`src/rtl/mv_phase_sequencer.sv`:
```
// Sequences the mXv and vXv compute units through guarded iterations until convergence or an iteration limit.
// Outputs are decoded from registered state only; a finish pulse arriving in the wrong phase is dropped and flagged.
module mv_phase_sequencer #(
    parameter int STARTUP_CYC = 2,
    parameter int GAP_CYC     = 4,
    parameter int ITER_W      = 16,
    parameter int MAX_ITER    = 0
) (
    input  logic              clk,
    input  logic              reset,
    input  logic              start,
    input  logic              mxv_finish,
    input  logic              vxv_finish,
    input  logic              converged,
    output logic              mxv_run,
    output logic              vxv_run,
    output logic              busy,
    output logic              halt,
    output logic [ITER_W-1:0] iter_count,
    output logic              protocol_err
);

    localparam int CNT_MAX = (STARTUP_CYC > GAP_CYC) ? STARTUP_CYC : GAP_CYC;
    localparam int CNT_W   = (CNT_MAX > 1) ? $clog2(CNT_MAX) : 1;

    localparam logic [CNT_W-1:0]  START_LOAD = CNT_W'(STARTUP_CYC - 1);
    localparam logic [CNT_W-1:0]  GAP_LOAD   = CNT_W'(GAP_CYC - 1);
    localparam logic [ITER_W-1:0] ITER_LIM   = ITER_W'(MAX_ITER);

    typedef enum logic [2:0] {
        IDLE,
        STARTUP,
        MXV,
        GAP1,
        VXV,
        GAP2,
        DONE
    } state_t;

    state_t            state;
    state_t            state_nxt;
    logic [CNT_W-1:0]  cnt;
    logic [CNT_W-1:0]  cnt_nxt;
    logic [ITER_W-1:0] iter_nxt;
    logic [ITER_W-1:0] iter_inc;
    logic              err_nxt;
    logic              conv_latch;
    logic              conv_nxt;
    logic              err_set;

    assign iter_inc = iter_count + ITER_W'(1);

    // A finish is only meaningful in its own phase; anything else is a protocol violation.
    assign err_set = (mxv_finish && (state != MXV)) || (vxv_finish && (state != VXV));

    always_comb begin
        state_nxt = state;
        cnt_nxt   = cnt;
        iter_nxt  = iter_count;
        err_nxt   = protocol_err | err_set;
        conv_nxt  = conv_latch;

        case (state)
            IDLE, DONE: begin
                if (start) begin
                    state_nxt = STARTUP;
                    cnt_nxt   = START_LOAD;
                    iter_nxt  = '0;
                    err_nxt   = 1'b0;
                    conv_nxt  = 1'b0;
                end
            end
            STARTUP: begin
                if (cnt == '0) begin
                    state_nxt = MXV;
                end else begin
                    cnt_nxt = cnt - CNT_W'(1);
                end
            end
            MXV: begin
                if (mxv_finish) begin
                    state_nxt = GAP1;
                    cnt_nxt   = GAP_LOAD;
                end
            end
            GAP1: begin
                if (cnt == '0) begin
                    state_nxt = VXV;
                end else begin
                    cnt_nxt = cnt - CNT_W'(1);
                end
            end
            VXV: begin
                if (vxv_finish) begin
                    state_nxt = GAP2;
                    cnt_nxt   = GAP_LOAD;
                    conv_nxt  = converged;
                end
            end
            GAP2: begin
                if (cnt == '0) begin
                    iter_nxt = iter_inc;
                    // The limit compares against the post-increment count so MAX_ITER=1 stops after one pass.
                    if (conv_latch || ((MAX_ITER != 0) && (iter_inc == ITER_LIM))) begin
                        state_nxt = DONE;
                    end else begin
                        state_nxt = MXV;
                    end
                end else begin
                    cnt_nxt = cnt - CNT_W'(1);
                end
            end
            default: begin
                state_nxt = IDLE;
            end
        endcase
    end

    always_ff @(posedge clk) begin
        if (!reset) begin
            state        <= IDLE;
            cnt          <= '0;
            iter_count   <= '0;
            protocol_err <= 1'b0;
            conv_latch   <= 1'b0;
        end else begin
            state        <= state_nxt;
            cnt          <= cnt_nxt;
            iter_count   <= iter_nxt;
            protocol_err <= err_nxt;
            conv_latch   <= conv_nxt;
        end
    end

    assign mxv_run = (state == MXV);
    assign vxv_run = (state == VXV);
    assign busy    = (state != IDLE) && (state != DONE);
    assign halt    = (state == DONE);

endmodule

```
`config.mk`:
```
export PLATFORM = asap7
export DESIGN_NAME = mv_phase_sequencer
export DESIGN_NICKNAME = d
export VERILOG_FILES = /design/src/rtl/mv_phase_sequencer.sv
export SDC_FILE = /design/constraint.sdc
export NUM_CORES = 1
export LEC_CHECK = 0
export BUFFER_PORTS_ARGS = -buffer_cell BUFx3_ASAP7_75t_R
export CORE_UTILIZATION = 56
export CORNER = BC
export CTS_CLUSTER_DIAMETER = 25
export CTS_CLUSTER_SIZE = 25
export DETAILED_ROUTE_END_ITERATION = 8
export GPL_TIMING_DRIVEN = 0
export PLACE_DENSITY = 0.8
export SKIP_CTS_REPAIR_TIMING = 1
export SYNTH_ARGS = -nofsm -noshare
export SYNTH_HDL_FRONTEND = slang
export SYNTH_SLANG_ARGS = --single-unit
```
`constraint.sdc`:
```
# times in ps, capacitances in fF
create_clock -name clk -period 240 [get_ports clk]
set_clock_uncertainty 20 [all_clocks]
set_input_delay 72 -clock clk [delete_from_list [all_inputs] [get_ports clk]]
set_output_delay 72 -clock clk [all_outputs]
set_load 5 [all_outputs]
```
## After elaboration in Yosys (flattened, before gate mapping)

Index checks and enable logic that the tools add are counted.

- Bits in registers: 23
- Latch bits: 0
- Memory bits (writable): 0
- ROM bits: 0
- Bits of input ports: 6
- Output and inout port bits: 21
- Memories: 0

- Add/sub/neg operators: 2
- $mul: 0
- Divide/modulo/power cells: 0
- Order comparisons: 0
- Equal/unequal tests: 16
- Shifts and indexed selects: 0
- Muxes and demuxes: 21
- Bitwise logic cells: 1
- Reductions and logical operators: 16

Operator list:

| operator | count |
|---|---|
| $mux W16 | 2 |
| $pmux W16 S2 | 1 |
| $mux W3 | 7 |
| $pmux W3 S6 | 1 |
| $add A16 B1 Y16 const B | 1 |
| $ne A2 B2 Y1 const B | 7 |
| $eq A3 B3 Y1 const B | 3 |
| $mux W2 | 4 |
| $pmux W2 S4 | 1 |
| $eq A3 B2 Y1 const B | 2 |
| $ne A3 B3 Y1 const B | 2 |
| $reduce_and A3 Y1 | 2 |
| $reduce_and A6 Y1 | 1 |
| $reduce_and A5 Y1 | 1 |
| $mux W1 | 4 |
| $reduce_bool A2 Y1 | 2 |
| $reduce_bool A4 Y1 | 1 |
| $eq A3 B1 Y1 const B | 1 |
| $logic_and A1 B1 Y1 | 3 |
| $logic_not A3 Y1 | 1 |
| $ne A3 B2 Y1 const B | 1 |
| $reduce_bool A3 Y1 | 1 |
| $reduce_or A3 Y1 | 1 |
| $logic_not A2 Y1 | 1 |
| other kinds (5) | 5 |

## Depth between registers and ports, before layout

Gate-level depths: netlist of run 1.

- Word-level depth: 6
- Mapped depth: 6

## Worst setup path before layout of run 1

Ideal clock, no wire load.

- Path type: flip-flop to output port
- Start: register state[1]
- End: output vxv_run
- Arrival: 116.5 ps
- Required time: 148.0 ps
- Path slack: 31.5 ps
- Stages on the path, launching flop included: 4
- Buffers on the path: 2
- Path through: DFFHQNx1 BUFx2 AND3x1 BUFx2

- Longest elaborated chain between the ends: 1

RTL lines:

| what | RTL line | text |
|---|---|---|
| start: declaration | 40 | `state_t state;` |
| start signal: assignment | 127 | `state <= state_nxt;` |
| $eq A3 B3 Y1 | 136 | `assign vxv_run = (state == VXV);` |
| end: declaration | 16 | `output logic vxv_run,` |

Every way passes these cells.

## Worst setup path in the final report of run 1

- Start: register state[1]
- End: output busy

- Longest elaborated chain between the ends: 2
- Elaborated cells on any way between the ends: 3
- Classes of those cells: eq/ne (1); reduce/logical (2)

RTL lines:

| what | RTL line | text |
|---|---|---|
| $ne A3 B3 Y1 or $reduce_bool A3 Y1 (tied branches) | 137 | `assign busy = (state != IDLE) && (state != DONE);` |
| $logic_and A1 B1 Y1 * | 137 |  |
| end: declaration | 17 | `output logic busy,` |

Every way passes the cells marked *; elsewhere a longest branch is shown, timed or not.

==> results.tsv, run 1 <==
metric	value	unit
reg2reg_slack	16	ps
avgSynthCellArea	0.120	um^2
cp.required	148	ps
dp.cells	246	
syn_nets	182	
synth_area	21.1	um^2
p_clk_share	10.6	%
powerDensity	23000	nW/um^2
seq_area_frac_synth	31.8	%
crit_start	state[1]	
path_cells	BUFx3 > XNOR2x1 > NAND2x1 > BUFx3	
r2r_start	state[1]	
whs	33.3	ps
dr.pass1.iters	4	
synthTopCellsByArea	DFFHQNx1 (32%), OA211x2 (8.3%), INVx1 (5.2%)	
cp.depth	4	
worst_pin_slew	40.1	ps
path_clk_slew	28	ps
cap_violations	0	
grt_max_degree	13	
synthFlopType	DFFHQNx1	
p_total	0.635	mW
intPower	0.398	mW
yosys.area.top_type	DFFHQNx1	
reg2reg_to	iter_count[9]	
globalRoutem4Util	2.54	%
gr-total-overflow	0	
switchingPower	0.237	mW
cts-root-buf	BUFx2	
die_area	66.2	um^2
grt_pass1_wl	718	um
slew_viol_final	0	
setup_ws	-11.4	ps
final_cell_area	27.6	um^2
num_io_pins	27	
gp_congestion	0.546	
worstPathBufferInverterCount	2	
grt_pass1_vias	1611	
timing.fmax	3.98	GHz
cp-start-kind	flip-flop	
pwr-share-comb	59.5	%
stdcell_count	271	
seq_area	6.72	um^2
ir_worst_vdd	0.00691	V
detail_route.iter0.violations	25	
final_antenna_net_count	0	
place_ws	11.9	ps
reg2reg_depth	7	
use_m3	18.5	%
switching_share	37.3	%
arrival	159	ps
crit_slowest_cell	DFFHQNx2	
filler_cell_count	189	
fin_util	76.3	%
vias	1825	
htree_levels	1	
cp_slowest_stage_delay	55	ps
dpl_cell_area	24.7	um^2
numCtsBuffers	3	
seqPwrFrac	29.9	%
hold_violations	0	
violations	negative setup slack	
ys_types	30	
setup_viol	4	
post_drt_wl_per_cell	1.75	um
io_buffers	26	
hp-class	reg -> reg	
cpMostUsedCell	BUFx3	
num_rows	22	
die_y	8.14	um
dieWidth	8.14	um
worstSetupEndpoint	busy	
cts_tree	done	
antenna_cells	0	
yosys_warnings	1	
crit_family	flip-flops	
fin_crit_sh	105	%
place_hpwl	327	um
drcViolationCount	0	
netlist.area_leader.share	31.8	%
viasPerCell	6.73	
gr-usage-all-layers	8.33	%
multi_input_area	12.4	um^2
core	36.2	um^2
start_util	58.2	%
ys_top_cells_by_count	INVx1 (25), DFFHQNx1 (23), OA211x2 (15)	
period_minus_slack	251	ps
crit_fanout	5	
end_kind	primary output	
setup-tns-final	-21.0	ps
drive_gt1_share	47.6	%
syn_inst	176	
routed_wl	473	um
clk_path_buf_depth	2	
clock_latency	36	ps
p_leak	20.2	nW
status	finished with violations	
postSynth.asyncResetShare	0	%
rsz0062_at_grt	yes	
synth-seq-cells	23	
critPathKind	reg -> out	
syn_to_final_growth	31.0	%
top_usage_layer	M3	
slew_headroom	87.5	%
cts.sinks	23	
m2_usage	16.9	%
yosysMostFrequentCell	INVx1	
final_net_count	234	
## worst min path at each step
| stage | start | endpoint | slack, ps | cells after the start |
|---|---|---|---|---|
| after floorplan | cnt[1] | cnt[1] | 29 | 1 |
| after global placement | cnt[1] | cnt[1] | 31 | 1 |
| after detailed placement | cnt[1] | cnt[1] | 31 | 1 |
| after CTS | cnt[1] | cnt[1] | 33 | 1 |
| after global routing | converged | conv_latch | 34 | 3 |
| final | protocol_err | protocol_err | 33 | 2 |
## sequential cells by signal, indices dropped and copies added, names as in the netlist
signal / cells
iter_count: 16
conv_latch: 1
protocol_err: 1
state: 3
cnt: 2
## cell families (layout without fill, tap and decap cells)
| logic type | count (synthesis) | count (layout) | share of synthesized area [%] |
|---|---|---|---|
| and+or+nand+nor | 65 | 65 | 29.9 |
| xor gates and xnor gates | 1 | 1 | 0.829 |
| DFF | 23 | 23 | 31.8 |
| AOI/OAI and AO/OA | 48 | 48 | 26.7 |
| buffers and inverters | 39 | 90 | 10.7 |
## power groups by stage
| stage | clock network [mW] | logic [mW] | registers, mW |
|---|---|---|---|
| after floorplan | 0 | 0.217 | 0.191 |
| after global placement | 0 | 0.252 | 0.194 |
| after detailed placement | 0 | 0.257 | 0.194 |
| after CTS | 0.0672 | 0.258 | 0.188 |
| after global routing | 0.0705 | 0.387 | 0.190 |
| final | 0.0674 | 0.378 | 0.190 |
## per-layer routing
| metal | part of all wire (%) | routed length, um | vias up |
|---|---|---|---|
| M1 | - | - | 731 |
| M2 | 34 | 159 | 978 |
| M3 | 55 | 262 | 101 |
| M4 | 8.5 | 40 | 15 |
| M5 | 2.1 | 10 | 0 |
| M6 | 0 | 0 | 0 |
| M7 | 0 | 0 | - |
## tightest hold or removal path, stage by stage (launching register included)
cell      delay, ps
DFFHQNx1         38
INVx1             7
OA211x2          22
## cells in the final DEF (no fill, tap or decap)
| cell type | instances |
|---|---|
| AND2x2 | 9 |
| AND3x1 | 8 |
| AND3x4 | 2 |
| AND4x1 | 5 |
| AND5x1 | 4 |
| AO21x1 | 7 |
| AO221x1 | 1 |
| AO22x1 | 1 |
| AO32x1 | 2 |
| AOI211x1 | 2 |
| AOI21x1 | 4 |
| AOI221x1 | 2 |
| BUFx12f | 1 |
| BUFx2 | 9 |
| BUFx3 | 48 |
| BUFx6f | 7 |
| DFFHQNx1 | 22 |
| DFFHQNx2 | 1 |
| INVx1 | 23 |
| INVx2 | 1 |
| INVx3 | 1 |
| NAND2x1 | 7 |
| NAND3x1 | 1 |
| NOR2x1 | 4 |
| NOR3x1 | 3 |
| OA211x2 | 15 |
| OA21x2 | 10 |
| OA22x2 | 1 |
| OAI21x1 | 2 |
| OAI22x1 | 1 |
| OR2x2 | 3 |
| OR3x1 | 10 |
| OR4x1 | 8 |
| OR5x1 | 1 |
| XNOR2x1 | 1 |
## final cells by class
class                   count  share of cell area (%)
multi-input cells         114                    44.7
repair buffers             48                    15.8
well taps                  44                    4.64
flip-flops and latches     23                    24.3
plain buffers              13                    5.38
inverters                  25                    4.11
clock buffers               4                    1.05
Note: power is estimated with default switching activity, not from simulation.
==> inputs of run 2 (changes only) <==
--- a/config.mk
+++ b/config.mk
@@ -6,13 +6,13 @@
 export NUM_CORES = 1
 export LEC_CHECK = 0
 export BUFFER_PORTS_ARGS = -buffer_cell BUFx3_ASAP7_75t_R
-export CORE_UTILIZATION = 56
+export CORE_UTILIZATION = 61
 export CORNER = BC
 export CTS_CLUSTER_DIAMETER = 25
 export CTS_CLUSTER_SIZE = 25
 export DETAILED_ROUTE_END_ITERATION = 8
 export GPL_TIMING_DRIVEN = 0
-export PLACE_DENSITY = 0.8
+export PLACE_DENSITY = 0.86
 export SKIP_CTS_REPAIR_TIMING = 1
 export SYNTH_ARGS = -nofsm -noshare
 export SYNTH_HDL_FRONTEND = slang
==> constraint.sdc (replaced) <==
# times in ps, capacitances in fF
create_clock -name clk -period 320 [get_ports clk]
set_clock_uncertainty 20 [all_clocks]
set_input_delay 96 -clock clk [delete_from_list [all_inputs] [get_ports clk]]
set_output_delay 96 -clock clk [all_outputs]
set_load 5 [all_outputs]
==> run 2 against run 1 <==
Global-route usage rose by 0.55 points. Setup slack better by 33 ps. Flip-flop and latch count stayed put. Largest power group unchanged. Sequential share of layout area is 2.6 points higher. Critical path depth did not move. Largest cell class unchanged. Register-to-register slack gained 89 ps. First-iteration DRC count increased by 150%. The flow now finishes without violations.
==> results.tsv, run 2 (synthesized netlist as in run 1, its figures left out) <==
metric	value	unit	change
place_hpwl	326	um	-0.43%
clock_latency	35	ps	about the same
antenna_cells	0		unchanged
crit_slowest_cell	DFFHQNx1		
die_area	62.1	um^2	-6.2%
clk_path_buf_depth	2		unchanged
multi_input_area	12.1	um^2	-1.9%
crit_fanout	10		+5
worst_pin_slew	45.2	ps	+5.05 ps
critPathKind	reg -> out		
num_io_pins	27		unchanged
start_util	63.8	%	+5.6 points
status	finished clean		
dr.pass1.iters	4		unchanged
cpMostUsedCell	BUFx2		
dieWidth	7.88	um	-3.2%
drcViolationCount	0		unchanged
syn_to_final_growth	18.0	%	
rsz0062_at_grt	no		
filler_cell_count	191		+1.1%
ir_worst_vdd	0.00942	V	+36%
fin_util	75.3	%	-1.0 points
r2r_start	state[1]		
timing.fmax	3.35	GHz	
final_cell_mix	BUFx3 (31), INVx1 (25), DFFHQNx1 (23)		
setup-tns-final	0	ps	+21.0 ps
drive_gt1_share	39.8	%	-7.8 points
grt_pass1_wl	709	um	-1.3%
p_total	0.383	mW	-40%
die_y	7.88	um	-3.2%
vias	1700		-6.8%
crit_start	state[1]		
core	33.1	um^2	-8.8%
gr-usage-all-layers	8.88	%	+0.55 points
cp.required	204	ps	+56 ps
top_regs	iter_count: 16 flops, state: 3 flops, cnt: 2 flops		
period_minus_slack	298	ps	
gr-total-overflow	0		unchanged
cts.sinks	23		unchanged
whs	33.2	ps	-0.0914 ps
hold_violations	0		unchanged
end_kind	primary output		
slew_headroom	85.9	%	-1.6 points
htree_levels	1		unchanged
post_drt_wl_per_cell	1.70	um	-2.7%
cts-root-buf	BUFx2		
detail_route.iter0.violations	62		+150%
grt_pass1_vias	1696		+5.3%
arrival	182	ps	+23 ps
path_clk_slew	28	ps	about the same
cts_tree	done		
cp-start-kind	flip-flop		
slew_viol_final	0		unchanged
hp-class	reg -> reg		
numCtsBuffers	3		unchanged
seq_area	6.71	um^2	-0.22%
num_rows	21		-4.5%
final_antenna_net_count	0		unchanged
top_register	iter_count		
cap_violations	0		unchanged
gp_congestion	0.502		-8.1%
hold_start	cnt[1]		
routed_wl	421	um	-11%
io_buffers	26		unchanged
final_net_count	213		-9.0%
viasPerCell	6.85		+1.8%
path_cells	BUFx2 > AND3x1 > BUFx2 > BUFx3		
setup_viol	0		-4
layout.cells.most_common	BUFx3		
grt_max_degree	13		unchanged
cp_slowest_stage_delay	58	ps	+3 ps
fin_crit_sh	93.2	%	
powerDensity	15400	nW/um^2	-33%
p_leak	16.3	nW	-19%
largest_reg_flops	16		unchanged
[run 2: changes by cell type in the layout (fill, tap and decap cells not counted), sizes merged]
| cell | delta |
|---|---|
| BUF | -21 |
[run 2: power breakdown]
part | internal [mW] | switching (mW) | total (mW)
Combinational | 0.0860 | 0.107 | 0.193
Sequential | 0.128 | 0.0134 | 0.141
Clock | 0.0168 | 0.0328 | 0.0496
Total | 0.231 | 0.153 | 0.383
[run 2: routing by layer]
layer	track usage (%)	share of wire (%)	wire, um	vias to the layer above
M7	0	0	0	-
M4	2.85	9.5	40	15
M5	2.31	2.9	12	0
M6	0	0	0	0
M2	19.0	36	151	891
M3	19.0	51	216	105
M1	-	-	-	689
[run 2: path summary, 6_finish.rpt]
kind                                       end  slack [ps]  depth (start not counted)
worst max-delay path                   vxv_run          22                          4
worst min-delay path                    cnt[1]          33                          1
worst max register to register  iter_count[10]         105                          6
worst min register to register          cnt[1]          33                          1
[run 2: critical path, delay by kind of cell, from the launching register on]
kind          cells  cell delay, ps
simple gates      1              20
flops             1              58
buf+inv           3              66
[run 2: per-stage QoR]
step                      cell area (um^2)  setup WS, ps  cells
after CTS                             24.9          22.7    248
after detailed placement              24.6          66.3    244
after global placement                24.6          67.4    244
after floorplan                       21.1          87.5    176
after global routing                  24.9          17.4    248
final                                 24.9          21.9    248
[run 2: cell type report]
type | count | share of cell area, %
Buffer | 14 | 4.69
Inverter | 25 | 4.39
Timing Repair Buffer | 26 | 9.14
Sequential cell | 23 | 26.9
Multi-Input combinational cell | 114 | 48.7
Tap cell | 42 | 4.92
Clock buffer | 4 | 1.17
==> inputs of run 3 (changes only) <==
--- a/config.mk
+++ b/config.mk
@@ -12,7 +12,7 @@
 export CTS_CLUSTER_SIZE = 25
 export DETAILED_ROUTE_END_ITERATION = 8
 export GPL_TIMING_DRIVEN = 0
-export PLACE_DENSITY = 0.86
+export PLACE_DENSITY_LB_ADDON = 0.2
 export SKIP_CTS_REPAIR_TIMING = 1
 export SYNTH_ARGS = -nofsm -noshare
 export SYNTH_HDL_FRONTEND = slang
==> run 3 against run 2 <==
Total power up 4.4%. First-iteration DRC count fell by 26%. Maximum frequency up 0.17%. Non-clock buffer count unchanged. Sequential share of layout area down 0.17 points. Cell count stayed put. Global-route usage shrank 0.39 points. Count of clock-buffer cells in the layout unchanged.
==> results.tsv, run 3 (synthesized netlist as in run 1, its figures left out) <==
metric	value	unit	change
status	finished clean		
p_leak	16.5	nW	+1.1%
wl_m2	163	um	+7.9%
final_cell_mix	BUFx3 (31), INVx1 (25), DFFHQNx1 (23)		
path_clk_slew	29	ps	about the same
whs	33.3	ps	+0.0470 ps
gr-usage-all-layers	8.48	%	-0.39 points
stdcell_count	248		unchanged
wl_m3	197	um	-8.8%
intPower	0.248	mW	+7.5%
switching_share	38.1	%	-1.8 points
worst_pin_slew	43.0	ps	-2.15 ps
r2r_start	state[1]		
clock_latency	36	ps	about the same
maxUsedRoutingLayer	M5		
cp-start-kind	flip-flop		
arrival	182	ps	about the same
gr-total-overflow	0		unchanged
p_clk_share	16.8	%	+3.9 points
io_buffers	26		unchanged
final_cell_area	25.0	um^2	+0.64%
detail_route.iter0.violations	46		-26%
grt_pass1_vias	1628		-4.0%
period_minus_slack	298	ps	-0.492 ps
cts-root-buf	BUFx2		
switchingPower	0.153	mW	-0.19%
hold_violations	0		unchanged
cp.required	204	ps	about the same
drcViolationCount	0		unchanged
num_rows	21		unchanged
setup_viol	0		unchanged
routed_wl	406	um	-3.6%
dp.cells	244		unchanged
critPathKind	reg -> out		
place_hpwl	321	um	-1.5%
htree_levels	1		unchanged
slew_headroom	86.6	%	+0.67 points
vias	1702		+0.12%
die_area	62.1	um^2	unchanged
viasPerCell	6.86		+0.12%
largest_reg_flops	16		unchanged
setup-tns-final	0	ps	unchanged
grt_max_degree	14		+1
drive_gt1_share	39.8	%	unchanged
p_total	0.400	mW	+4.4%
final_antenna_net_count	0		unchanged
hp-class	reg -> reg		
end_kind	primary output		
crit_start	state[1]		
numCtsBuffers	3		unchanged
rsz0062_at_grt	no		
ir_worst_vdd	0.0108	V	+15%
top_regs	iter_count: 16 flops, state: 3 flops, cnt: 2 flops		
cts.sinks	23		unchanged
timing.fmax	3.36	GHz	+0.17%
seqPwrFrac	35.2	%	-1.6 points
cts_tree	done		
top_register	iter_count		
powerDensity	16000	nW/um^2	+3.7%
reg2reg_slack	108	ps	+2 ps
gp_congestion	0.522		+3.9%
pwr-share-comb	48.0	%	-2.2 points
clk_path_buf_depth	2		unchanged
grt_pass1_wl	674	um	-4.9%
layout.cells.most_common	BUFx3		
cap_violations	0		unchanged
dr.pass1.iters	4		unchanged
hold_start	cnt[1]		
num_io_pins	27		unchanged
syn_to_final_growth	18.7	%	
crit_fanout	10		unchanged
die_y	7.88	um	unchanged
final_net_count	213		unchanged
start_util	63.8	%	unchanged
fin_crit_sh	93.0	%	-0.15 points
dpl_cell_area	24.6	um^2	unchanged
m4_length	35	um	-13%
dieWidth	7.88	um	unchanged
core	33.1	um^2	unchanged
post_drt_wl_per_cell	1.64	um	-3.6%
slew_viol_final	0		unchanged
antenna_cells	0		unchanged
-- run 3: path summary, 6_finish.rpt --
kind	to	cells after the start
setup / recovery	vxv_run	4
hold / removal	cnt[1]	1
setup reg to reg	iter_count[10]	6
hold reg to reg	cnt[1]	1
-- run 3: final cells by class --
class                           count  area (um^2)
Buffer                             14         1.17
Clock buffer                        4        0.452
Fill cell                         174         8.02
Inverter                           25         1.09
Multi-Input combinational cell    114         12.1
Sequential cell                    23         6.71
Tap cell                           42         1.22
Timing Repair Buffer               26         2.27
-- run 3: worst max-delay path: stages, from the launching register on --
cell      delay [ps]
DFFHQNx1          57
BUFx2             30
AND3x1            20
BUFx2             18
BUFx3             18
-- run 3: layer usage --
| metal | global-route usage, % | up-vias |
|---|---|---|
| M1 | - | 689 |
| M2 | 19.3 | 919 |
| M3 | 17.3 | 80 |
| M4 | 2.85 | 14 |
| M5 | 1.95 | 0 |
| M6 | 0 | 0 |
| M7 | 0 | - |
-- run 3: power groups by stage --
stage          Combinational, mW  Sequential, mW  Clock [mW]
2_1_floorplan              0.163           0.144           0
3_3_place_gp               0.188           0.145           0
3_5_place_dp               0.191           0.146           0
4_1_cts                    0.191           0.141      0.0677
5_1_grt                    0.199           0.142      0.0711
6_report                   0.192           0.141      0.0673
-- run 3: stage by stage --
step	worst slack [ps]	util [%]
2_1_floorplan	87.5	-
3_3_place_gp	69.1	74.4
3_5_place_dp	67.3	74.4
4_1_cts	24.2	75.7
5_1_grt	18.4	75.7
6_report	22.4	75.7
